This design was run with a modified .lib file in place of the original IHP SG13G2 PDK's. Gate delays, capacitances and power were changed (see the excerpt below), so these are not the results of the original IHP SG13G2. The PDK's .lef, .gds and wire RC files are unchanged.

## src/rtl/rom_download_arbiter_if.sv

```systemverilog
`timescale 1ns/1ps
// External 16-bit ROM memory port: word address, byte enables, level request, one-cycle ack.
interface rom_download_arbiter_if #(
    parameter int ADDR_W = 25
) ();
    logic              mem_req;
    logic              mem_we;
    logic [ADDR_W-2:0] mem_addr;
    logic [15:0]       mem_wdata;
    logic [1:0]        mem_be;
    logic              mem_ack;
    logic [15:0]       mem_rdata;

    modport master (
        output mem_req, mem_we, mem_addr, mem_wdata, mem_be,
        input  mem_ack, mem_rdata
    );

    modport slave (
        input  mem_req, mem_we, mem_addr, mem_wdata, mem_be,
        output mem_ack, mem_rdata
    );
endinterface

```

## src/rtl/rom_download_arbiter.sv

```systemverilog
`timescale 1ns/1ps
// Packs the ioctl byte download into 16-bit ROM writes, otherwise round-robins two word readers.
// Optional: define ROM_DL_CHECKSUM_EN to expose a 16-bit sum of accepted bytes on dl_checksum.
module rom_download_arbiter #(
    parameter int         ADDR_W   = 25,
    parameter logic [7:0] DL_INDEX = 8'h00
) (
    input  logic                  clock,
    input  logic                  reset_n,
    input  logic                  ioctl_download,
    input  logic [7:0]            ioctl_index,
    input  logic                  ioctl_wr,
    input  logic [ADDR_W-1:0]     ioctl_addr,
    input  logic [7:0]            ioctl_dout,
    output logic                  ioctl_wait,
    input  logic                  rd0_req,
    input  logic                  rd1_req,
    input  logic [ADDR_W-2:0]     rd0_addr,
    input  logic [ADDR_W-2:0]     rd1_addr,
    output logic                  rd0_ack,
    output logic                  rd1_ack,
    output logic [15:0]           rd_data,
    rom_download_arbiter_if.master mem,
    output logic                  dl_done,
    output logic [15:0]           dl_checksum
);
    localparam int WA_W = ADDR_W - 1;

    typedef enum logic [2:0] {IDLE, WR, RD0, RD1, DONE} state_t;
    state_t state_reg, state_next;

    logic            rr_reg, dl_prev_reg;
    logic            lo_valid_reg, lo_valid_next;
    logic [7:0]      lo_data_reg, lo_data_next;
    logic [WA_W-1:0] lo_addr_reg, lo_addr_next;
    logic            wbuf_valid_reg, wbuf_valid_next;
    logic [WA_W-1:0] wbuf_addr_reg, wbuf_addr_next;
    logic [15:0]     wbuf_data_reg, wbuf_data_next;
    logic [1:0]      wbuf_be_reg, wbuf_be_next;
    logic            pend_valid_reg, pend_valid_next;
    logic [WA_W-1:0] pend_addr_reg, pend_addr_next;
    logic [15:0]     pend_data_reg, pend_data_next;
    logic [1:0]      pend_be_reg, pend_be_next;
    logic            end_pending_reg, end_pending_next, dl_done_reg, dl_done_next;
    logic            mem_req_reg, mem_we_reg;
    logic [WA_W-1:0] mem_addr_reg;
    logic [15:0]     mem_wdata_reg;
    logic [1:0]      mem_be_reg;
    logic            rd0_ack_reg, rd1_ack_reg;
    logic [15:0]     rd_data_reg;

    logic            byte_accept, dl_fall, wr_done, lo_match, all_clear, end_active;
    logic [WA_W-1:0] byte_waddr;
    logic [15:0]     flush_data;

    assign byte_accept = ioctl_wr & ioctl_download & (ioctl_index == DL_INDEX) & ~wbuf_valid_reg;
    assign dl_fall     = ~ioctl_download & dl_prev_reg;
    assign wr_done     = (state_reg == WR) & mem.mem_ack;
    assign byte_waddr  = ioctl_addr[ADDR_W-1:1];
    assign lo_match    = lo_valid_reg & (lo_addr_reg == byte_waddr);
    assign flush_data  = {8'h00, lo_data_reg};

    // The pending slot holds the second word when a stale low byte must be flushed first;
    // it moves into the write buffer on the same edge the buffer drains, so ioctl_wait never dips.
    always_comb begin
        lo_valid_next   = lo_valid_reg;
        lo_data_next    = lo_data_reg;
        lo_addr_next    = lo_addr_reg;
        wbuf_valid_next = wbuf_valid_reg;
        wbuf_addr_next  = wbuf_addr_reg;
        wbuf_data_next  = wbuf_data_reg;
        wbuf_be_next    = wbuf_be_reg;
        pend_valid_next = pend_valid_reg;
        pend_addr_next  = pend_addr_reg;
        pend_data_next  = pend_data_reg;
        pend_be_next    = pend_be_reg;

        if (wr_done) begin
            if (pend_valid_reg) begin
                wbuf_addr_next  = pend_addr_reg;
                wbuf_data_next  = pend_data_reg;
                wbuf_be_next    = pend_be_reg;
                pend_valid_next = 1'b0;
            end else begin
                wbuf_valid_next = 1'b0;
            end
        end

        if (byte_accept) begin
            if (!ioctl_addr[0]) begin
                if (lo_valid_reg && !lo_match) begin
                    wbuf_valid_next = 1'b1;
                    wbuf_addr_next  = lo_addr_reg;
                    wbuf_data_next  = flush_data;
                    wbuf_be_next    = 2'b01;
                end
                lo_valid_next = 1'b1;
                lo_data_next  = ioctl_dout;
                lo_addr_next  = byte_waddr;
            end else begin
                wbuf_valid_next = 1'b1;
                lo_valid_next   = 1'b0;
                if (lo_match) begin
                    wbuf_addr_next = byte_waddr;
                    wbuf_data_next = {ioctl_dout, lo_data_reg};
                    wbuf_be_next   = 2'b11;
                end else if (lo_valid_reg) begin
                    wbuf_addr_next  = lo_addr_reg;
                    wbuf_data_next  = flush_data;
                    wbuf_be_next    = 2'b01;
                    pend_valid_next = 1'b1;
                    pend_addr_next  = byte_waddr;
                    pend_data_next  = {ioctl_dout, 8'h00};
                    pend_be_next    = 2'b10;
                end else begin
                    wbuf_addr_next = byte_waddr;
                    wbuf_data_next = {ioctl_dout, 8'h00};
                    wbuf_be_next   = 2'b10;
                end
            end
        end

        if (dl_fall && lo_valid_reg) begin
            lo_valid_next = 1'b0;
            if (wbuf_valid_next) begin
                pend_valid_next = 1'b1;
                pend_addr_next  = lo_addr_reg;
                pend_data_next  = flush_data;
                pend_be_next    = 2'b01;
            end else begin
                wbuf_valid_next = 1'b1;
                wbuf_addr_next  = lo_addr_reg;
                wbuf_data_next  = flush_data;
                wbuf_be_next    = 2'b01;
            end
        end
    end

    assign all_clear        = ~wbuf_valid_next & ~pend_valid_next & ~lo_valid_next;
    assign end_active       = (end_pending_reg | dl_fall) & ~ioctl_download;
    assign dl_done_next     = end_active & all_clear;
    assign end_pending_next = end_active & ~all_clear;

    always_comb begin
        state_next = state_reg;
        case (state_reg)
            IDLE: begin
                if (wbuf_valid_reg)
                    state_next = WR;
                else if (!ioctl_download) begin
                    if (rd0_req && (!rr_reg || !rd1_req))
                        state_next = RD0;
                    else if (rd1_req)
                        state_next = RD1;
                end
            end
            WR:      if (mem.mem_ack) state_next = IDLE;
            RD0,
            RD1:     if (mem.mem_ack) state_next = DONE;
            DONE:    state_next = IDLE;
            default: state_next = IDLE;
        endcase
    end

    always_ff @(posedge clock or negedge reset_n) begin
        if (!reset_n) begin
            state_reg       <= IDLE;
            rr_reg          <= 1'b0;
            dl_prev_reg     <= 1'b0;
            lo_valid_reg    <= 1'b0;
            lo_data_reg     <= '0;
            lo_addr_reg     <= '0;
            wbuf_valid_reg  <= 1'b0;
            wbuf_addr_reg   <= '0;
            wbuf_data_reg   <= '0;
            wbuf_be_reg     <= '0;
            pend_valid_reg  <= 1'b0;
            pend_addr_reg   <= '0;
            pend_data_reg   <= '0;
            pend_be_reg     <= '0;
            end_pending_reg <= 1'b0;
            dl_done_reg     <= 1'b0;
            mem_req_reg     <= 1'b0;
            mem_we_reg      <= 1'b0;
            mem_addr_reg    <= '0;
            mem_wdata_reg   <= '0;
            mem_be_reg      <= '0;
            rd0_ack_reg     <= 1'b0;
            rd1_ack_reg     <= 1'b0;
            rd_data_reg     <= '0;
        end else begin
            state_reg       <= state_next;
            dl_prev_reg     <= ioctl_download;
            lo_valid_reg    <= lo_valid_next;
            lo_data_reg     <= lo_data_next;
            lo_addr_reg     <= lo_addr_next;
            wbuf_valid_reg  <= wbuf_valid_next;
            wbuf_addr_reg   <= wbuf_addr_next;
            wbuf_data_reg   <= wbuf_data_next;
            wbuf_be_reg     <= wbuf_be_next;
            pend_valid_reg  <= pend_valid_next;
            pend_addr_reg   <= pend_addr_next;
            pend_data_reg   <= pend_data_next;
            pend_be_reg     <= pend_be_next;
            end_pending_reg <= end_pending_next;
            dl_done_reg     <= dl_done_next;
            mem_req_reg     <= (state_next == WR) || (state_next == RD0) || (state_next == RD1);
            rd0_ack_reg     <= (state_reg == RD0) && mem.mem_ack;
            rd1_ack_reg     <= (state_reg == RD1) && mem.mem_ack;
            if (((state_reg == RD0) || (state_reg == RD1)) && mem.mem_ack)
                rd_data_reg <= mem.mem_rdata;
            // Bus fields are captured once at grant and held for the whole transaction.
            if (state_reg == IDLE) begin
                case (state_next)
                    WR: begin
                        mem_we_reg    <= 1'b1;
                        mem_addr_reg  <= wbuf_addr_reg;
                        mem_wdata_reg <= wbuf_data_reg;
                        mem_be_reg    <= wbuf_be_reg;
                    end
                    RD0, RD1: begin
                        mem_we_reg    <= 1'b0;
                        mem_addr_reg  <= (state_next == RD0) ? rd0_addr : rd1_addr;
                        mem_wdata_reg <= 16'h0000;
                        mem_be_reg    <= 2'b11;
                        rr_reg        <= (state_next == RD0);
                    end
                    default: ;
                endcase
            end
        end
    end

`ifdef ROM_DL_CHECKSUM_EN
    logic [15:0] csum_reg;
    logic        dl_rise;
    assign dl_rise = ioctl_download & ~dl_prev_reg;

    always_ff @(posedge clock or negedge reset_n) begin
        if (!reset_n)
            csum_reg <= 16'h0000;
        else if (dl_rise)
            csum_reg <= byte_accept ? {8'h00, ioctl_dout} : 16'h0000;
        else if (byte_accept)
            csum_reg <= csum_reg + {8'h00, ioctl_dout};
    end
    assign dl_checksum = csum_reg;
`else
    assign dl_checksum = 16'h0000;
`endif

    assign ioctl_wait    = wbuf_valid_reg;
    assign dl_done       = dl_done_reg;
    assign rd0_ack       = rd0_ack_reg;
    assign rd1_ack       = rd1_ack_reg;
    assign rd_data       = rd_data_reg;
    assign mem.mem_req   = mem_req_reg;
    assign mem.mem_we    = mem_we_reg;
    assign mem.mem_addr  = mem_addr_reg;
    assign mem.mem_wdata = mem_wdata_reg;
    assign mem.mem_be    = mem_be_reg;
endmodule

```

## src/flat_wrapper.sv

```systemverilog
// flat-port wrapper written by rule: the top's interface ports become plain ports
module rom_download_arbiter_flat 
#(
    parameter int         ADDR_W   = 25,
    parameter logic [7:0] DL_INDEX = 8'h00
)
  (clock, reset_n, ioctl_download, ioctl_index, ioctl_wr, ioctl_addr, ioctl_dout, ioctl_wait, rd0_req, rd1_req, rd0_addr, rd1_addr, rd0_ack, rd1_ack, rd_data, dl_done, dl_checksum, mem_mem_req, mem_mem_we, mem_mem_addr, mem_mem_wdata, mem_mem_be, mem_mem_ack, mem_mem_rdata);
  rom_download_arbiter_if #(.ADDR_W(ADDR_W)) mem_i ();
  input  logic clock;
  input  logic reset_n;
  input  logic ioctl_download;
  input  logic [7:0] ioctl_index;
  input  logic ioctl_wr;
  input  logic [ADDR_W-1:0] ioctl_addr;
  input  logic [7:0] ioctl_dout;
  output logic ioctl_wait;
  input  logic rd0_req;
  input  logic rd1_req;
  input  logic [ADDR_W-2:0] rd0_addr;
  input  logic [ADDR_W-2:0] rd1_addr;
  output logic rd0_ack;
  output logic rd1_ack;
  output logic [15:0] rd_data;
  output logic dl_done;
  output logic [15:0] dl_checksum;
  output wire logic [$bits(mem_i.mem_req)-1:0] mem_mem_req;
  output wire logic [$bits(mem_i.mem_we)-1:0] mem_mem_we;
  output wire logic [$bits(mem_i.mem_addr)-1:0] mem_mem_addr;
  output wire logic [$bits(mem_i.mem_wdata)-1:0] mem_mem_wdata;
  output wire logic [$bits(mem_i.mem_be)-1:0] mem_mem_be;
  input wire logic [$bits(mem_i.mem_ack)-1:0] mem_mem_ack;
  input wire logic [$bits(mem_i.mem_rdata)-1:0] mem_mem_rdata;
  assign mem_mem_req = mem_i.mem_req;
  assign mem_mem_we = mem_i.mem_we;
  assign mem_mem_addr = mem_i.mem_addr;
  assign mem_mem_wdata = mem_i.mem_wdata;
  assign mem_mem_be = mem_i.mem_be;
  assign mem_i.mem_ack = mem_mem_ack;
  assign mem_i.mem_rdata = mem_mem_rdata;
  rom_download_arbiter #(.ADDR_W(ADDR_W), .DL_INDEX(DL_INDEX)) u_core (.clock(clock), .reset_n(reset_n), .ioctl_download(ioctl_download), .ioctl_index(ioctl_index), .ioctl_wr(ioctl_wr), .ioctl_addr(ioctl_addr), .ioctl_dout(ioctl_dout), .ioctl_wait(ioctl_wait), .rd0_req(rd0_req), .rd1_req(rd1_req), .rd0_addr(rd0_addr), .rd1_addr(rd1_addr), .rd0_ack(rd0_ack), .rd1_ack(rd1_ack), .rd_data(rd_data), .mem(mem_i), .dl_done(dl_done), .dl_checksum(dl_checksum));
endmodule
```

## config.mk

```make
export PLATFORM = ihp-sg13g2
export DESIGN_NAME = rom_download_arbiter_flat
export DESIGN_NICKNAME = d
export VERILOG_FILES = /design/src/rtl/rom_download_arbiter_if.sv /design/src/rtl/rom_download_arbiter.sv /design/src/flat_wrapper.sv
export SDC_FILE = /design/constraint.sdc
export NUM_CORES = 1
export LEC_CHECK = 0
export BUFFER_PORTS_ARGS = -buffer_cell sg13g2_buf_1
export CAP_MARGIN = 20
export CORE_MARGIN = 20
export CORE_UTILIZATION = 45
export DETAILED_ROUTE_END_ITERATION = 6
export HOLD_SLACK_MARGIN = 0.03
export LIB_FILES = /design/modified/sg13g2_stdcell_typ_1p20V_25C.lib
export PLACE_DENSITY = 0.68
export SLEW_MARGIN = 30
export SYNTH_ARGS = -nofsm -noshare
export SYNTH_HDL_FRONTEND = slang
export SYNTH_SLANG_ARGS = --single-unit
```

## constraint.sdc

```tcl
create_clock -name clock -period 1 [get_ports clock]
set_input_delay 0.05 -clock clock [delete_from_list [all_inputs] [get_ports clock]]
set_output_delay 0.05 -clock clock [all_outputs]
set_load 0.005 [all_outputs]
```

## ihp-sg13g2_excerpts/config.mk

```make
# Excerpt of ihp-sg13g2/config.mk
# The design's config.mk overrides what is set with ?=.
export DONT_USE_CELLS += \
sg13g2_lgcp_1 \
sg13g2_sighold \
sg13g2_slgcp_1 \
sg13g2_dfrbp_2
export IO_PLACER_V ?= Metal2
export IO_PLACER_H ?= Metal3
export CORE_MARGIN ?= 17.5
export PLACE_DENSITY ?= 0.65
export MIN_ROUTING_LAYER    ?= Metal2
export MAX_ROUTING_LAYER    ?= Metal5
```

## ihp-sg13g2_excerpts/tech.lef

```lef
# Excerpt of ihp-sg13g2/lef/sg13g2_tech.lef
LAYER Metal1
  TYPE ROUTING ;
  DIRECTION HORIZONTAL ;
  PITCH 0.42 ;
  WIDTH 0.16 ;
END Metal1
LAYER Metal2
  TYPE ROUTING ;
  DIRECTION VERTICAL ;
  PITCH 0.48 ;
  WIDTH 0.20 ;
END Metal2
LAYER Metal3
  TYPE ROUTING ;
  DIRECTION HORIZONTAL ;
  PITCH 0.42 ;
  WIDTH 0.20 ;
END Metal3
LAYER Metal4
  TYPE ROUTING ;
  DIRECTION VERTICAL ;
  PITCH 0.48 ;
  WIDTH 0.20 ;
END Metal4
LAYER Metal5
  TYPE ROUTING ;
  DIRECTION HORIZONTAL ;
  PITCH 0.42 ;
  WIDTH 0.20 ;
END Metal5
# Excerpt of ihp-sg13g2/lef/sg13g2_stdcell.lef
SITE CoreSite
  CLASS CORE ;
  SIZE 0.48 BY 3.78 ;
END CoreSite
```

## ihp-sg13g2_excerpts/setRC.tcl

```tcl
# Excerpt of ihp-sg13g2/setRC.tcl
# Resistance in kohm and capacitance in pF, per um of wire. Final timing uses extracted values instead.
set_layer_rc -layer Metal2 -resistance 2.53519E-03 -capacitance 1.69121E-04
set_layer_rc -layer Metal3 -resistance 1.54329E-03 -capacitance 1.82832E-04
set_layer_rc -layer Metal4 -resistance 6.31424E-04 -capacitance 1.66454E-04
set_layer_rc -layer Metal5 -resistance 6.84051E-04 -capacitance 8.57431E-05
set_wire_rc -signal -resistance 2.07259E-03 -capacitance 1.73072E-04
set_wire_rc -clock -resistance 2.48603E-03 -capacitance 1.44812E-04
```

## ihp-sg13g2_excerpts/modified/cells.lib

```liberty
/* modified .lib (not the original values) */
/* Excerpt of the modified library that the flow read. Cells: for some kinds of gate, the type with
   the most instances after synthesis of run 1. Some cells of the worst setup path after synthesis
   of run 1 are included. Some of that path's arcs have their delay table, with only the index
   points near the path's slews and loads. Of an arc's conditions, only those that set its delay on
   the path are kept. Further tables are examples, with their first few index points only. Other
   cells, attributes and tables are omitted. */
/* /design/modified/sg13g2_stdcell_typ_1p20V_25C.lib (modified) */
library (sg13g2_stdcell_typ_1p20V_25C) {
  delay_model : table_lookup;
  capacitive_load_unit (1,pf);
  leakage_power_unit : "1pW";
  time_unit : "1ns";
  voltage_unit : "1V";
  nom_voltage : 1.2;
  power_lut_template (POWER_7x7ds1) {
    variable_1 : input_transition_time;
    variable_2 : total_output_net_capacitance;
  }
  lu_table_template (TIMING_DELAY_7x7ds1) {
    variable_1 : input_net_transition;
    variable_2 : total_output_net_capacitance;
  }
  power_lut_template (passive_POWER_7x1ds1) {
    variable_1 : input_transition_time;
  }
  cell (sg13g2_a221oi_1) {
    area : 14.5152;
    cell_leakage_power : 191.006;
    pin (Y) {
      direction : "output";
      function : "!((A1*A2)+(B1*B2)+C1)";
      max_capacitance : 0.3;
      timing () {
        related_pin : "A1";
        timing_sense : negative_unate;
        timing_type : combinational;
        cell_rise (TIMING_DELAY_7x7ds1) {
          index_1 ("0.0186, 0.0966");
          index_2 ("0.001, 0.0234");
          values ( \
            "0.0726172, 0.208998", \
            "0.0918932, 0.229704" \
          );
        }
      }
    }
    pin (A1) {
      direction : "input";
      capacitance : 0.00338187;
    }
    pin (A2) {
      direction : "input";
      capacitance : 0.00342282;
    }
    pin (B1) {
      direction : "input";
      capacitance : 0.00333396;
    }
    pin (B2) {
      direction : "input";
      capacitance : 0.00344347;
    }
    pin (C1) {
      direction : "input";
      capacitance : 0.00325573;
    }
  }
  cell (sg13g2_and2_1) {
    area : 9.072;
    cell_leakage_power : 145.867;
    pin (X) {
      direction : "output";
      function : "(A*B)";
      max_capacitance : 0.3;
    }
    pin (A) {
      direction : "input";
      capacitance : 0.00213575;
    }
    pin (B) {
      direction : "input";
      capacitance : 0.00213034;
    }
  }
  cell (sg13g2_and4_1) {
    area : 14.5152;
    pin (X) {
      direction : "output";
      function : "(A*B*C*D)";
      max_capacitance : 0.3;
      timing () {
        related_pin : "C";
        timing_sense : positive_unate;
        timing_type : combinational;
        cell_rise (TIMING_DELAY_7x7ds1) {
          index_1 ("0.0186, 0.0966, 0.174");
          index_2 ("0.001, 0.0234, 0.039");
          values ( \
            "0.118039, 0.190436, 0.22969", \
            "0.142667, 0.215315, 0.254847", \
            "0.161438, 0.235085, 0.274724" \
          );
        }
      }
    }
    pin (A) {
      direction : "input";
      capacitance : 0.00199061;
    }
    pin (B) {
      direction : "input";
      capacitance : 0.00209646;
    }
    pin (C) {
      direction : "input";
      capacitance : 0.0020926;
    }
    pin (D) {
      direction : "input";
      capacitance : 0.00209929;
    }
  }
  cell (sg13g2_buf_1) {
    area : 7.2576;
    cell_leakage_power : 163.269;
    pin (X) {
      direction : "output";
      function : "A";
      max_capacitance : 0.3;
    }
    pin (A) {
      direction : "input";
      capacitance : 0.00196915;
    }
  }
  cell (sg13g2_buf_8) {
    area : 23.5872;
    pin (X) {
      direction : "output";
      function : "A";
      max_capacitance : 2.4;
      timing () {
        related_pin : "A";
        timing_sense : positive_unate;
        timing_type : combinational;
        cell_rise (TIMING_DELAY_7x7ds1) {
          index_1 ("0.0186, 0.0966, 0.174");
          index_2 ("0.001, 0.1872, 0.312");
          values ( \
            "0.0502834, 0.11584, 0.15532", \
            "0.0843107, 0.150926, 0.190272", \
            "0.106448, 0.17483, 0.214092" \
          );
        }
      }
    }
    pin (A) {
      direction : "input";
      capacitance : 0.00745223;
    }
  }
  cell (sg13g2_dfrbpq_1) {
    area : 48.9888;
    cell_leakage_power : 750.459;
    pin (Q) {
      direction : "output";
      function : "IQ";
      max_capacitance : 0.3;
      timing () {
        related_pin : "CLK";
        timing_sense : non_unate;
        timing_type : rising_edge;
        cell_rise (TIMING_DELAY_7x7ds1) {
          index_1 ("0.0186, 0.0966, 0.174");
          index_2 ("0.001, 0.0234");
          values ( \
            "0.0812822, 0.115209", \
            "0.100819, 0.135045", \
            "0.114167, 0.14833" \
          );
        }
      }
    }
    pin (CLK) {
      direction : "input";
      capacitance : 0.00216035;
      internal_power () {
        rise_power (passive_POWER_7x1ds1) {
          index_1 ("0.0186, 0.0966, 0.174");
          values ( \
            "0.0119305, 0.0115133, 0.0115419" \
          );
        }
      }
    }
    pin (D) {
      direction : "input";
      capacitance : 0.0011073;
    }
    pin (RESET_B) {
      direction : "input";
      capacitance : 0.00396759;
    }
    ff (IQ,IQN) {
      clear : "RESET_B'";
      clocked_on : "CLK";
      next_state : "D";
    }
  }
  cell (sg13g2_inv_1) {
    area : 5.4432;
    cell_leakage_power : 78.754;
    pin (Y) {
      direction : "output";
      function : "!(A)";
      max_capacitance : 0.3;
      timing () {
        related_pin : "A";
        timing_sense : negative_unate;
        timing_type : combinational;
        cell_rise (TIMING_DELAY_7x7ds1) {
          index_1 ("0.0186, 0.0966, 0.174");
          index_2 ("0.001, 0.0234, 0.039");
          values ( \
            "0.0197421, 0.081501, 0.123012", \
            "0.0382401, 0.122284, 0.165448", \
            "0.0474809, 0.154589, 0.202788" \
          );
        }
      }
    }
    pin (A) {
      direction : "input";
      capacitance : 0.00309685;
    }
  }
  cell (sg13g2_mux2_1) {
    area : 18.144;
    cell_leakage_power : 184.754;
    pin (X) {
      direction : "output";
      function : "(!S*A0)+(S*A1)";
      max_capacitance : 0.3;
      timing () {
        related_pin : "A0";
        timing_sense : positive_unate;
        timing_type : combinational;
        cell_rise (TIMING_DELAY_7x7ds1) {
          index_1 ("0.0186, 0.0966");
          index_2 ("0.001, 0.0234");
          values ( \
            "0.0451022, 0.0854183", \
            "0.0653764, 0.105882" \
          );
        }
      }
      internal_power () {
        related_pin : "S";
        rise_power (POWER_7x7ds1) {
          index_1 ("0.0186, 0.0966");
          index_2 ("0.001, 0.0234, 0.039");
          values ( \
            "0.0126167, 0.0131457, 0.013184", \
            "0.0124897, 0.012992, 0.0130731" \
          );
        }
      }
    }
    pin (A0) {
      direction : "input";
      capacitance : 0.00236347;
    }
    pin (A1) {
      direction : "input";
      capacitance : 0.00245192;
    }
    pin (S) {
      direction : "input";
      capacitance : 0.00429276;
    }
  }
  cell (sg13g2_nand2_1) {
    area : 7.2576;
    cell_leakage_power : 73.121;
    pin (Y) {
      direction : "output";
      function : "!(A*B)";
      max_capacitance : 0.3;
    }
    pin (A) {
      direction : "input";
      capacitance : 0.00343426;
    }
    pin (B) {
      direction : "input";
      capacitance : 0.00354396;
    }
  }
  cell (sg13g2_nand4_1) {
    area : 10.8864;
    pin (Y) {
      direction : "output";
      function : "!(A*B*C*D)";
      max_capacitance : 0.3;
      timing () {
        related_pin : "D";
        timing_sense : negative_unate;
        timing_type : combinational;
        cell_fall (TIMING_DELAY_7x7ds1) {
          index_1 ("0.0186, 0.0966, 0.174");
          index_2 ("0.001, 0.0234");
          values ( \
            "0.0431373, 0.135663", \
            "0.0565729, 0.150792", \
            "0.06578, 0.162987" \
          );
        }
      }
    }
    pin (A) {
      direction : "input";
      capacitance : 0.00341653;
    }
    pin (B) {
      direction : "input";
      capacitance : 0.0035823;
    }
    pin (C) {
      direction : "input";
      capacitance : 0.00360459;
    }
    pin (D) {
      direction : "input";
      capacitance : 0.00356921;
    }
  }
  cell (sg13g2_nor2b_1) {
    area : 9.072;
    cell_leakage_power : 169.335;
    pin (Y) {
      direction : "output";
      function : "!(A+!B_N)";
      max_capacitance : 0.3;
    }
    pin (A) {
      direction : "input";
      capacitance : 0.00236802;
    }
    pin (B_N) {
      direction : "input";
      capacitance : 0.0018354;
    }
  }
  cell (sg13g2_nor4_2) {
    area : 21.7728;
    pin (Y) {
      direction : "output";
      function : "!(A+B+C+D)";
      max_capacitance : 0.6;
      timing () {
        related_pin : "A";
        timing_sense : negative_unate;
        timing_type : combinational;
        cell_rise (TIMING_DELAY_7x7ds1) {
          index_1 ("0.0186, 0.0966");
          index_2 ("0.001, 0.0468");
          values ( \
            "0.0733946, 0.254835", \
            "0.0901956, 0.271999" \
          );
        }
      }
    }
    pin (A) {
      direction : "input";
      capacitance : 0.00466469;
    }
    pin (B) {
      direction : "input";
      capacitance : 0.0046309;
    }
    pin (C) {
      direction : "input";
      capacitance : 0.00459437;
    }
    pin (D) {
      direction : "input";
      capacitance : 0.00448252;
    }
  }
  cell (sg13g2_o21ai_1) {
    area : 9.072;
    cell_leakage_power : 125.374;
    pin (Y) {
      direction : "output";
      function : "!((A1+A2)*B1)";
      max_capacitance : 0.3;
      timing () {
        related_pin : "A1";
        timing_sense : negative_unate;
        timing_type : combinational;
        cell_fall (TIMING_DELAY_7x7ds1) {
          index_1 ("0.0186, 0.0966, 0.174");
          index_2 ("0.001, 0.0234");
          values ( \
            "0.0296593, 0.0904858", \
            "0.0468558, 0.112995", \
            "0.057527, 0.132031" \
          );
        }
      }
      internal_power () {
        related_pin : "B1";
        rise_power (POWER_7x7ds1) {
          index_1 ("0.0186, 0.0966");
          index_2 ("0.001, 0.0234, 0.039");
          values ( \
            "0.00334871, 0.0043642, 0.00434913", \
            "0.00304545, 0.0038975, 0.00397456" \
          );
        }
      }
    }
    pin (A1) {
      direction : "input";
      capacitance : 0.00293325;
    }
    pin (A2) {
      direction : "input";
      capacitance : 0.00290632;
    }
    pin (B1) {
      direction : "input";
      capacitance : 0.00279238;
    }
  }
  cell (sg13g2_or4_1) {
    area : 14.5152;
    cell_leakage_power : 131.556;
    pin (X) {
      direction : "output";
      function : "(A+B+C+D)";
      max_capacitance : 0.3;
      timing () {
        related_pin : "A";
        timing_sense : positive_unate;
        timing_type : combinational;
        cell_rise (TIMING_DELAY_7x7ds1) {
          index_1 ("0.0186, 0.0966");
          index_2 ("0.001, 0.0234");
          values ( \
            "0.051338, 0.104265", \
            "0.0840788, 0.13689" \
          );
        }
      }
    }
    pin (A) {
      direction : "input";
      capacitance : 0.00302778;
    }
    pin (B) {
      direction : "input";
      capacitance : 0.00292167;
    }
    pin (C) {
      direction : "input";
      capacitance : 0.00288334;
    }
    pin (D) {
      direction : "input";
      capacitance : 0.00278728;
    }
  }
  cell (sg13g2_tielo) {
    area : 7.2576;
    cell_leakage_power : 64.2113;
    pin (L_LO) {
      direction : "output";
      function : "0";
    }
  }
  cell (sg13g2_xnor2_1) {
    area : 14.5152;
    cell_leakage_power : 157.761;
    pin (Y) {
      direction : "output";
      function : "!(A^B)";
      max_capacitance : 0.3;
      timing () {
        related_pin : "A";
        timing_sense : positive_unate;
        timing_type : combinational;
        when : "B";
        cell_rise (TIMING_DELAY_7x7ds1) {
          index_1 ("0.0186, 0.0966");
          index_2 ("0.001, 0.0234, 0.039");
          values ( \
            "0.0561521, 0.108495, 0.141805", \
            "0.0800107, 0.133112, 0.166586" \
          );
        }
      }
    }
    pin (A) {
      direction : "input";
      capacitance : 0.00522826;
    }
    pin (B) {
      direction : "input";
      capacitance : 0.00473213;
    }
  }
}
```

The following results are with the modified .lib, not the original.
The excerpt's cells in the synthesized netlist of run 1
Instances and area
  dfrbpq_1: number 188, area 9209.9 um^2
  o21ai_1: number 185, area 1678.3 um^2
  nand2_1: number 127, area 921.7 um^2
  mux2_1: number 65, area 1179.4 um^2
  inv_1: number 61, area 332.0 um^2
  buf_1: number 43, area 312.1 um^2
  a221oi_1: number 32, area 464.5 um^2
  nor2b_1: number 26, area 235.9 um^2
  xnor2_1: number 24, area 348.4 um^2
  and2_1: number 22, area 199.6 um^2
  buf_8: number 20, area 471.7 um^2
  nand4_1: number 7, area 76.2 um^2
  or4_1: number 3, area 43.5 um^2
  nor4_2: number 2, area 43.5 um^2
  and4_1: number 1, area 14.5 um^2
  tielo: number 1, area 7.3 um^2
  types not in the excerpt (18): number 195, area 1924.4 um^2
  total: number 1002, area 17463.0 um^2

Cell delays on the worst setup path before layout of run 1
Ideal clock, no wire load.
Start of the path
  path type: reg2reg
  launch clock arrival: 0.0000 ns
Arc by arc
  dfrbpq_1: arc CLK -> Q, edge in and out rise -> rise, slew at the input 0.0000 ns, load capacitance 0.0154 pF, arc delay 0.0983 ns
  xnor2_1: arc A -> Y, edge in and out rise -> rise, slew at the input 0.0376 ns, load capacitance 0.0037 pF, arc delay 0.0683 ns
  nand4_1: arc D -> Y, edge in and out rise -> fall, slew at the input 0.0481 ns, load capacitance 0.0047 pF, arc delay 0.0637 ns
  nor4_2: arc A -> Y, edge in and out fall -> rise, slew at the input 0.0484 ns, load capacitance 0.0201 pF, arc delay 0.1556 ns
  and4_1: arc C -> X, edge in and out rise -> rise, slew at the input 0.1508 ns, load capacitance 0.0076 pF, arc delay 0.1773 ns
  buf_8: arc A -> X, edge in and out rise -> rise, slew at the input 0.0500 ns, load capacitance 0.0303 pF, arc delay 0.0744 ns
  buf_8: arc A -> X, edge in and out rise -> rise, slew at the input 0.0269 ns, load capacitance 0.0301 pF, arc delay 0.0642 ns
  o21ai_1: arc A1 -> Y, edge in and out rise -> fall, slew at the input 0.0259 ns, load capacitance 0.0027 pF, arc delay 0.0360 ns
  o21ai_1: arc B1 -> Y, edge in and out fall -> rise, slew at the input 0.0238 ns, load capacitance 0.0011 pF, arc delay 0.0180 ns
End of the path
  arrival: 0.7558 ns
  required time: 0.9375 ns
  slack: 0.1817 ns

The following results are with the modified .lib, not the original.
==> insert_results.sql, run 1 <==
INSERT INTO impl_metrics (metric_group, metric, value, unit) VALUES
('outcome', 'status', 'finished with violations', ''),
('outcome', 'failed_checks', 'fanout limit, setup timing', ''),
('critical_path', 'reg_to_reg_setup_timing_slack', '0', 'ns'),
('power', 'netSwitchingFraction', '15.5', '%'),
('clocking', 'tritoncts', 'built', ''),
('synth', 'yosysSeqAreaShare', '52.7', '%'),
('worst_hold_path', 'worst_hold_path_type', 'primary input to flop', ''),
('place', 'dpl.hpwl', '33000', 'µm'),
('cells_and_area', 'final_cell_area', '22900', 'µm²'),
('floorplanning', 'floorplan.io_pins', '192', ''),
('power', 'p_seq_share', '44.7', '%'),
('timing', 'finalMaxSlewViolations', '0', ''),
('timing', 'hold_ws', '0.0573', 'ns'),
('power', 'power.leakage', '1.32', 'µW'),
('power', 'share_comb_of_total_power', '16.3', '%'),
('global_route', 'grt_pass1_wl', '66600', 'µm'),
('power', 'switchingPower', '4510', 'µW'),
('synth', 'dominant_combinational_cell_family_by_area_after_synthesis', 'simple AND/OR/NAND/NOR gates', ''),
('run', 'drv.max_cap_violation_count', '0', ''),
('timing', 'drv_fanout', '1', ''),
('global_route', 'grt-ovfl-total', '0', ''),
('global_route', 'largest_net_degree_at_the_start_of_global_routing', '17', ''),
('cells_and_area', 'share_of_post_route_cells_with_drive_strength_above_1', '9.48', '%'),
('drt', 'drt.antenna.violating_nets', '0', ''),
('place', 'dpl-instance-area', '19400', 'µm²'),
('critical_path', 'critical_path.cell_chain', 'dlygate4sd3_1, buf_1, xnor2_1, nand4_1, nor4_2, buf_2, nand4_1, buf_2, nand2_2, buf_2, o21ai_1', ''),
('synth', 'synth_simple_gate_area_share', '15.3', '%'),
('synth', 'post_synth_instance_area', '17500', 'µm²'),
('synth', 'syn_area_per_cell', '17.4', 'µm²'),
('drt', 'route.detailed.vias_per_inst', '6.07', ''),
('drt', 'drt_iter0_markers', '553', ''),
('critical_path', 'timing.critical_path.to_type', 'flop', ''),
('timing', 'rsz0062_at_grt', 'true', ''),
('floorplanning', 'row_count', '51', ''),
('cells_and_area', 'syn2layout_area_growth', '31.1', '%'),
('global_route', 'antenna_found_initial', '0', ''),
('worst_hold_path', 'worst_hold_path.num_cells', '6', ''),
('global_route', 'track_usage', '10.3', '%'),
('power', 'peakVddDrop', '38200', 'µV'),
('place', 'port-buffer-count', '175', ''),
('drt', 'drt_pass_1_iters', '5', ''),
('critical_path', 'timing.critical_path.from_type', 'primary input', ''),
('drt', 'route.vias.total', '8968', ''),
('critical_path', 'r2r_depth', '9', ''),
('critical_path', 'cp_max_fo', '5', ''),
('synth', 'synth_compound_gate_area_share', '14.3', '%'),
('clocking', 'clock_sinks', '188', ''),
('critical_path', 'criticalPathCategory', 'primary input to flop', ''),
('critical_path', 'worst_path_dominant_cell_family', 'buffers and inverters', ''),
('synth', 'synth_xor_xnor_area_share', '1.99', '%'),
('critical_path', 'worst_path_largest_cell_delay', '0.33', 'ns'),
('synth', 'ys_seq_elements', '188', ''),
('timing', 'report.final.setup_viol', '46', ''),
('synth', 'synth.yosys.warnings', '1', ''),
('drt', 'detail_route.wl_per_cell', '29.9', 'µm'),
('floorplanning', 'floorplan.die.width', '237', 'µm'),
('power', 'power.total', '29000', 'µW'),
('synth', 'distinct_cell_type_count_after_synthesis', '34', ''),
('clocking', 'clock_latency', '0.31', 'ns'),
('critical_path', 'crit-reg2reg-capture', 'u_core.wbuf_data_reg[6]', ''),
('timing', 'finClkSkew', '0.00528', 'ns'),
('cells_and_area', 'final_common_cell', 'buf_1', ''),
('timing', 'post-route-min-period', '1.04', 'ns'),
('clocking', 'path_clk_slew', '0.02', 'ns'),
('timing', 'postLayoutSetupSlackWorst', '-0.0377', 'ns'),
('clocking', 'h-tree-depth', '5', ''),
('worst_hold_path', 'hold_start', 'rd0_req', ''),
('critical_path', 'path_common_cell', 'buf_2', ''),
('clocking', 'cts_made_buffers', '49', ''),
('clocking', 'ctsLongestPathBuffers', '3', ''),
('drt', 'drt-total-wl', '44200', 'µm');
[synthesized netlist by cell type (3+ instances only)]
cell type	instances	area, µm²
nand2b_1	6	54.4
or4_1	3	43.5
a221oi_1	32	464
nor2b_1	26	236
and2_1	22	200
inv_1	61	332
buf_8	20	472
a22oi_1	17	184
nand4_1	7	76.2
a21oi_1	9	81.6
dfrbpq_1	188	9210
mux2_1	65	1180
a21o_1	5	63.5
buf_1	43	312
nor2_1	12	87.1
nand3b_1	9	114
buf_2	24	218
nand2_1	127	922
nand3_1	86	780
o21ai_1	185	1680
buf_4	13	189
xnor2_1	24	348
[stage by stage]
stage	cells	utilization (%)	TNS, ns	setup slack [ns]
after global routing	1477	60.3	-1.00	-0.0406
after floorplan	1017	-	0	0.182
after global placement	1320	51.2	-3.17	-0.108
after CTS	1473	59.6	0	0.000756
final	1477	60.3	-0.600	-0.0377
after detailed placement	1320	51.2	-2.93	-0.0977
[kinds of logic (layout without fill, tap and decap cells)]
family	Yosys count	count (layout)
muxes	65	65
other	1	16
and+or+nand+nor	311	311
buffers and inverters	163	623
DFF	188	188
xor gates and xnor gates	24	24
AOI/OAI and AO/OA	250	250
[timing repair]
action,in CTS,in global routing
gates resized for setup,3,43
pin swaps,3,2
cloned,0,0
setup endpoints to repair,33,94
endpoints found under the hold margin,135,0
setup buffers,0,4
hold buffers,100,0
[routing by layer]
metal | wire [µm] | GRT usage (%) | vias up
Metal1 | - | - | 4528
Metal2 | 21900 | 24.5 | 4202
Metal4 | 1130 | 0.0312 | 4
Metal3 | 21100 | 17.6 | 234
Metal5 | 36 | 0 | -
[area by class of cell]
type / instances / area [µm²]
Fill cell: 1904 / 15000
Inverter: 63 / 347
Clock buffer: 53 / 1540
Tie cell: 16 / 116
Sequential cell: 188 / 9210
Multi-Input combinational cell: 650 / 6720
Timing Repair Buffer: 507 / 4960
[power groups by stage]
| stage | Clock (µW) | Combinational [µW] | Sequential [µW] |
|---|---|---|---|
| floorplan | 0 | 2420 | 13000 |
| global placement | 0 | 4190 | 13000 |
| finish | 11300 | 4740 | 13000 |
| CTS | 11300 | 4690 | 13000 |
| global route | 11700 | 5190 | 13100 |
| detailed placement | 0 | 4240 | 13100 |
[worst max path at each step]
stage,startpoint,to,slack [ns],cells past startpoint
CTS,ioctl_addr[19],u_core.wbuf_addr_reg[2],0.0008,10
global placement,ioctl_index[4],u_core.lo_data_reg[1],-0.11,9
floorplan,u_core.lo_addr_reg[15],u_core.wbuf_data_reg[0],0.18,8
global route,u_core.lo_addr_reg[22],u_core.wbuf_data_reg[5],-0.04,9
detailed placement,ioctl_index[4],u_core.lo_data_reg[1],-0.1,9
finish,ioctl_addr[19],u_core.wbuf_data_reg[6],-0.04,11
[worst register-to-register path, stage by stage, from the launching register on]
cell,delay (ns)
dfrbpq_1,0.10
xnor2_1,0.16
nand4_1,0.09
nor4_2,0.13
buf_2,0.13
nand4_1,0.09
buf_2,0.09
nand2_2,0.04
buf_2,0.08
o21ai_1,0.03
(Power assumes the default switching activity.)
==> run 2: changes to the inputs <==
BUFFER_PORTS_ARGS = not set   (was -buffer_cell sg13g2_buf_1)
DONT_BUFFER_PORTS = 1   (was not set)
PLACE_DENSITY = not set   (was 0.68)
The following results are with the modified .lib, not the original.
==> run 2 against run 1 <==
The flow finishes with violations (hold timing, fanout limit); die area unchanged; fmax increased by 8.5%; largest cell class unchanged; critical path type unchanged; design area decreased by 7.5%; via count decreased by 8.9%; final cell count decreased by 15%; non-clock buffer count decreased by 227; sequential power about the same.
==> insert_results.sql, run 2 (synthesized netlist as in run 1, its figures left out) <==
INSERT INTO impl_metrics (metric_group, metric, value, unit) VALUES
('drt', 'drc', '0', ''),
('power', 'peakVddDrop', '21300', 'µV'),
('cells_and_area', 'layoutNonFillerInstCount', '1250', ''),
('cells_and_area', 'antennaDiodeCount', '0', ''),
('drt', 'detail_route.wl_per_cell', '33.4', 'µm'),
('cells_and_area', 'final_nets', '1360', ''),
('timing', 'report.final.setup_viol', '0', ''),
('drt', 'route.detailed.vias_per_inst', '6.54', ''),
('drt', 'drt_iter0_markers', '471', ''),
('clocking', 'ctsLongestPathBuffers', '3', ''),
('cells_and_area', 'final_common_cell', 'dfrbpq_1', ''),
('cells_and_area', 'syn2layout_area_growth', '21.3', '%'),
('global_route', 'track_usage', '9.74', '%'),
('global_route', 'antenna_found_initial', '0', ''),
('critical_path', 'timing.critical_path.from_type', 'primary input', ''),
('clocking', 'path_clk_slew', '0.02', 'ns'),
('power', 'power.density_cell_area', '1340', 'nW/µm²'),
('cells_and_area', 'share_of_post_route_cells_with_drive_strength_above_1', '9.36', '%'),
('floorplanning', 'num_tap_cells', '0', ''),
('timing', 'final_min_period_over_clock_period', '95.6', '%'),
('drt', 'drt.antenna.violating_nets', '0', ''),
('place', 'port-buffer-count', '0', ''),
('place', 'dpl-instance-area', '17600', 'µm²'),
('outcome', 'failed_checks', 'hold timing, fanout limit', ''),
('clocking', 'tritoncts', 'built', ''),
('power', 'power.leakage', '1.41', 'µW'),
('timing', 'headroom_to_the_max_slew_limit', '85.2', '%'),
('timing', 'post-route-min-period', '0.956', 'ns'),
('timing', 'hold_ws', '-0.183', 'ns'),
('global_route', 'first_global_vias', '8517', ''),
('floorplanning', 'row_count', '51', ''),
('place', 'final_weighted_congestion_in_routability_driven_placement', '0.486', ''),
('place', 'place_ws', '0.000899', 'ns'),
('global_route', 'grt-ovfl-total', '0', ''),
('timing', 'postLayoutSetupSlackWorst', '0.0437', 'ns'),
('clocking', 'h-tree-depth', '5', ''),
('floorplanning', 'fp.coreArea', '37900', 'µm²'),
('outcome', 'status', 'finished with violations', ''),
('cells_and_area', 'final_cell_area', '21200', 'µm²'),
('cells_and_area', 'multi_input_comb_area', '6730', 'µm²'),
('timing', 'drv_fanout', '2', ''),
('critical_path', 'cp_max_fo', '6', ''),
('global_route', 'largest_net_degree_at_the_start_of_global_routing', '189', ''),
('global_route', 'grt_pass1_wl', '62300', 'µm'),
('run', 'drv.max_cap_violation_count', '0', ''),
('timing', 'fmax', '1.05', 'GHz'),
('place', 'dpl.hpwl', '29600', 'µm'),
('cells_and_area', 'most-common-layout-cells', 'dfrbpq_1 (187), o21ai_1 (185), nand2_1 (127), dlygate4sd3_1 (120), buf_1 (111)', ''),
('cells_and_area', 'area_used_by_sequential_logic_in_the_layout', '9210', 'µm²'),
('floorplanning', 'floorplan.io_pins', '192', ''),
('clocking', 'clock_latency', '0.32', 'ns'),
('place', 'placed_cells_incl_taps', '1074', ''),
('timing', 'final.setup.tns', '0', 'ns'),
('drt', 'route.vias.total', '8173', ''),
('floorplanning', 'floorplan.die.width', '237', 'µm'),
('worst_hold_path', 'worst_hold_path_type', 'primary input to asynchronous set/reset pin', ''),
('floorplanning', 'floorplan.initialDensity', '46.0', '%'),
('floorplanning', 'floorplan.die_area', '56200', 'µm²'),
('critical_path', 'criticalPathCategory', 'primary input to flop', ''),
('floorplanning', 'die_height', '237', 'µm'),
('critical_path', 'critPathArrivalTime', '1.20', 'ns'),
('clocking', 'cts_root_buf', 'buf_8', ''),
('drt', 'drt-total-wl', '41800', 'µm'),
('clocking', 'cts_made_buffers', '49', ''),
('cells_and_area', 'nFillCells', '1970', ''),
('timing', 'finClkSkew', '0.0137', 'ns'),
('timing', 'finalMaxSlewViolations', '0', ''),
('drt', 'drt_pass_1_iters', '5', ''),
('critical_path', 'timing.critical_path.to_type', 'flop', ''),
('clocking', 'clock_sinks', '188', ''),
('timing', 'report.final.hold_viol_count', '169', ''),
('timing', 'timing_worst_slew_pin_value', '0.370', 'ns'),
('critical_path', 'timing.critical_path.required', '1.24', 'ns');
run 2: final timing paths:
kind / from / end / slack, ns / cells after the start
max: ioctl_index[5] / u_core.pend_addr_reg[9] / 0.04 / 9
min: reset_n / u_core.mem.mem_we / -0.18 / 0
max reg2reg: u_core.lo_addr_reg[5] / u_core.wbuf_data_reg[12] / 0.07 / 8
min reg2reg: u_core.lo_data_reg[3] / u_core.pend_data_reg[3] / 0.14 / 2
max in group asynchronous: reset_n / u_core.rd0_ack / 0.55 / 1
min in group clock: ioctl_download / u_core.mem.mem_addr[4] / 0.06 / 6
run 2: final cells by class:
| cell class | count | area share, % |
|---|---|---|
| flip-flops and latches | 188 | 43.5 |
| tie cells | 16 | 0.548 |
| inverters | 63 | 1.64 |
| multi-input cells | 650 | 31.8 |
| clock buffers | 53 | 7.27 |
| repair buffers | 280 | 15.3 |
run 2: worst max-delay path, cell delays in order:
cell and delay [ns]:
dlygate4sd3_1 0.36, or4_1 0.20, nor4_2 0.08, a21o_1 0.07, and2_2 0.13, buf_4 0.11
buf_2 0.11, a22oi_1 0.06, o21ai_1 0.03
run 2: repair_timing:
item | in CTS | in global routing
gates resized for setup | 0 | 18
hold endpoints to repair | 346 | 20
hold buffers | 117 | 4
setup endpoints to repair | 0 | 80
setup buffers | 0 | 3
run 2: power breakdown:
part	internal (µW)	switching [µW]	total [µW]
registers	12600	622	13200
clock network	9220	2040	11300
logic	2430	1590	4020
total	24200	4250	28500
run 2: routing by layer:
layer   global-route usage (%)  wire length [µm]  vias to the layer above
Metal3                    16.3             20000                      213
Metal5                       0                33                        -
Metal2                    23.1             20500                     3881
Metal1                       -                 -                     4071
Metal4                   0.250              1250                        8
run 2: through the flow:
stage / util [%] / total power [µW]
after global placement: 46.4 / 16100
after floorplan: - / 15400
after CTS: 55.5 / 28500
after global routing: 55.8 / 29300
final: 55.8 / 28500
after detailed placement: 46.4 / 16200
==> run 3: changes to the inputs <==
CORE_UTILIZATION = 60   (was 45)
HOLD_SLACK_MARGIN = 0.06   (was 0.03)
PLACE_DENSITY = 0.79   (was not set)
The following results are with the modified .lib, not the original.
==> run 3 against run 2 <==
The flow finishes with violations (hold timing, fanout limit, setup timing); final cell count rose by 1.9%; clock power about the same; fmax down 12%; flip-flop and latch count stayed put; worst hold slack got worse by 0.0014 ns; largest power group unchanged.
==> insert_results.sql, run 3 (synthesized netlist as in run 1, its figures left out) <==
INSERT INTO impl_metrics (metric_group, metric, value, unit) VALUES
('outcome', 'status', 'finished with violations', ''),
('outcome', 'failed_checks', 'hold timing, fanout limit, setup timing', ''),
('run', 'drv.max_cap_violation_count', '0', ''),
('floorplanning', 'floorplan.die_area', '44400', 'µm²'),
('timing', 'hold_ws', '-0.184', 'ns'),
('place', 'final_weighted_congestion_in_routability_driven_placement', '0.606', ''),
('critical_path', 'timing.critical_path.to_type', 'flop', ''),
('drt', 'drt_iter0_markers', '853', ''),
('timing', 'fmax', '0.921', 'GHz'),
('cells_and_area', 'most-common-layout-cells', 'dfrbpq_1 (187), o21ai_1 (185), nand2_1 (127), dlygate4sd3_1 (122), buf_1 (110)', ''),
('timing', 'rsz0062_at_grt', 'true', ''),
('clocking', 'cts_root_buf', 'buf_8', ''),
('floorplanning', 'floorplan.initialDensity', '61.6', '%'),
('global_route', 'antenna_found_initial', '0', ''),
('drt', 'detail_route.wl_per_cell', '35.7', 'µm'),
('cells_and_area', 'share_of_post_route_cells_with_drive_strength_above_1', '10.9', '%'),
('critical_path', 'criticalPathCategory', 'primary input to flop', ''),
('power', 'power.density_cell_area', '1320', 'nW/µm²'),
('timing', 'drv_fanout', '1', ''),
('clocking', 'clock_latency', '0.32', 'ns'),
('place', 'port-buffer-count', '0', ''),
('place', 'place_ws', '-0.0108', 'ns'),
('power', 'power.leakage', '0.763', 'µW'),
('timing', 'post-route-min-period', '1.09', 'ns'),
('timing', 'final.setup.tns', '-1.06', 'ns'),
('timing', 'report.final.hold_viol_count', '188', ''),
('timing', 'report.final.setup_viol', '49', ''),
('global_route', 'track_usage', '12.7', '%'),
('drt', 'route.vias.total', '9104', ''),
('cells_and_area', 'layoutNonFillerInstCount', '1274', ''),
('global_route', 'largest_net_degree_at_the_start_of_global_routing', '189', ''),
('cells_and_area', 'syn2layout_area_growth', '25.3', '%'),
('clocking', 'cts_made_buffers', '49', ''),
('floorplanning', 'floorplan.io_pins', '192', ''),
('power', 'peakVddDrop', '20500', 'µV'),
('cells_and_area', 'final_common_cell', 'dfrbpq_1', ''),
('drt', 'drt-total-wl', '45500', 'µm'),
('floorplanning', 'row_count', '44', ''),
('clocking', 'ctsLongestPathBuffers', '3', ''),
('worst_hold_path', 'worst_hold_path_type', 'primary input to asynchronous set/reset pin', ''),
('global_route', 'grt-ovfl-total', '0', ''),
('floorplanning', 'die_height', '211', 'µm'),
('timing', 'final_min_period_over_clock_period', '109', '%'),
('critical_path', 'timing.critical_path.required', '1.25', 'ns'),
('timing', 'postLayoutSetupSlackWorst', '-0.0854', 'ns'),
('timing', 'timing_worst_slew_pin_value', '0.248', 'ns'),
('clocking', 'clock_sinks', '188', ''),
('floorplanning', 'num_tap_cells', '0', ''),
('critical_path', 'cp_max_fo', '8', ''),
('place', 'dpl.hpwl', '28600', 'µm'),
('timing', 'headroom_to_the_max_slew_limit', '90.1', '%'),
('clocking', 'tritoncts', 'built', ''),
('cells_and_area', 'final_nets', '1384', ''),
('timing', 'finalMaxSlewViolations', '0', ''),
('global_route', 'grt_pass1_wl', '64700', 'µm'),
('place', 'placed_cells_incl_taps', '1069', ''),
('cells_and_area', 'antennaDiodeCount', '0', ''),
('clocking', 'path_clk_slew', '0.02', 'ns'),
('global_route', 'first_global_vias', '8589', ''),
('critical_path', 'critPathArrivalTime', '1.34', 'ns'),
('critical_path', 'timing.critical_path.from_type', 'primary input', ''),
('clocking', 'h-tree-depth', '5', ''),
('drt', 'route.detailed.vias_per_inst', '7.15', ''),
('floorplanning', 'fp.coreArea', '28300', 'µm²'),
('drt', 'drt_pass_1_iters', '5', ''),
('timing', 'finClkSkew', '0.0166', 'ns'),
('drt', 'drt.antenna.violating_nets', '0', ''),
('drt', 'drc', '0', ''),
('floorplanning', 'floorplan.die.width', '211', 'µm');
-- run 3: per-layer routing --
metal / vias to the layer above / GRT usage, % / routed length (µm)
Metal5: - / 0 / 329
Metal4: 20 / 0.766 / 3580
Metal3: 578 / 20.3 / 20100
Metal2: 4364 / 31.0 / 21500
Metal1: 4142 / - / -
-- run 3: repair_timing --
| action | 4_1_cts | 5_1_grt |
|---|---|---|
| gates resized for setup | 3 | 80 |
| setup endpoints to repair | 8 | 92 |
| hold buffers | 119 | 7 |
| pin swaps | 2 | 40 |
| hold endpoints to repair | 358 | 114 |
| setup buffers | 0 | 26 |
-- run 3: path summary, 6_finish.rpt --
| path | start | endpoint | slack (ns) | cells after the start |
|---|---|---|---|---|
| max in group asynchronous | reset_n | u_core.wbuf_addr_reg[2] | 1.08 | 0 |
| min in group clock | ioctl_download | u_core.mem.mem_addr[17] | 0.08 | 4 |
| setup / recovery | ioctl_addr[24] | u_core.pend_data_reg[2] | -0.09 | 9 |
| setup reg to reg | u_core.lo_addr_reg[16] | u_core.pend_data_reg[2] | -0.04 | 8 |
| hold reg to reg | u_core.lo_data_reg[5] | u_core.pend_data_reg[5] | 0.14 | 2 |
| hold / removal | reset_n | u_core.lo_data_reg[7] | -0.18 | 0 |
-- run 3: through the flow --
stage | instance area [µm²] | hold WS [ns] | power [µW] | util, %
2_1_floorplan | 17600 | 0.0668 | 15400 | -
3_3_place_gp | 17600 | 0.0734 | 16200 | 62.0
3_5_place_dp | 17600 | 0.0740 | 16300 | 62.0
4_1_cts | 21000 | -0.227 | 28400 | 74.3
5_1_grt | 21900 | -0.130 | 29500 | 77.2
6_report | 21900 | -0.184 | 28800 | 77.2
-- run 3: area by class of cell --
| class | instances | area, µm² |
|---|---|---|
| Sequential cell | 188 | 9210 |
| Multi-Input combinational cell | 650 | 6730 |
| Timing Repair Buffer | 304 | 3930 |
| Clock buffer | 53 | 1540 |
| Tie cell | 16 | 116 |
| Inverter | 63 | 347 |
| Fill cell | 988 | 6460 |
-- run 3: critical path: stages --
cell,delay (ns)
dlygate4sd3_1,0.41
xnor2_1,0.10
nand4_1,0.08
nor4_2,0.15
buf_1,0.11
a21oi_2,0.11
buf_1,0.11
buf_1,0.12
o21ai_1,0.08
-- run 3: report_power, final --
part           total [µW]  switching, µW  internal (µW)
Combinational        4250           1730           2520
Sequential          13300            701          12600
Clock               11300           2080           9230
Total               28800           4510          24300
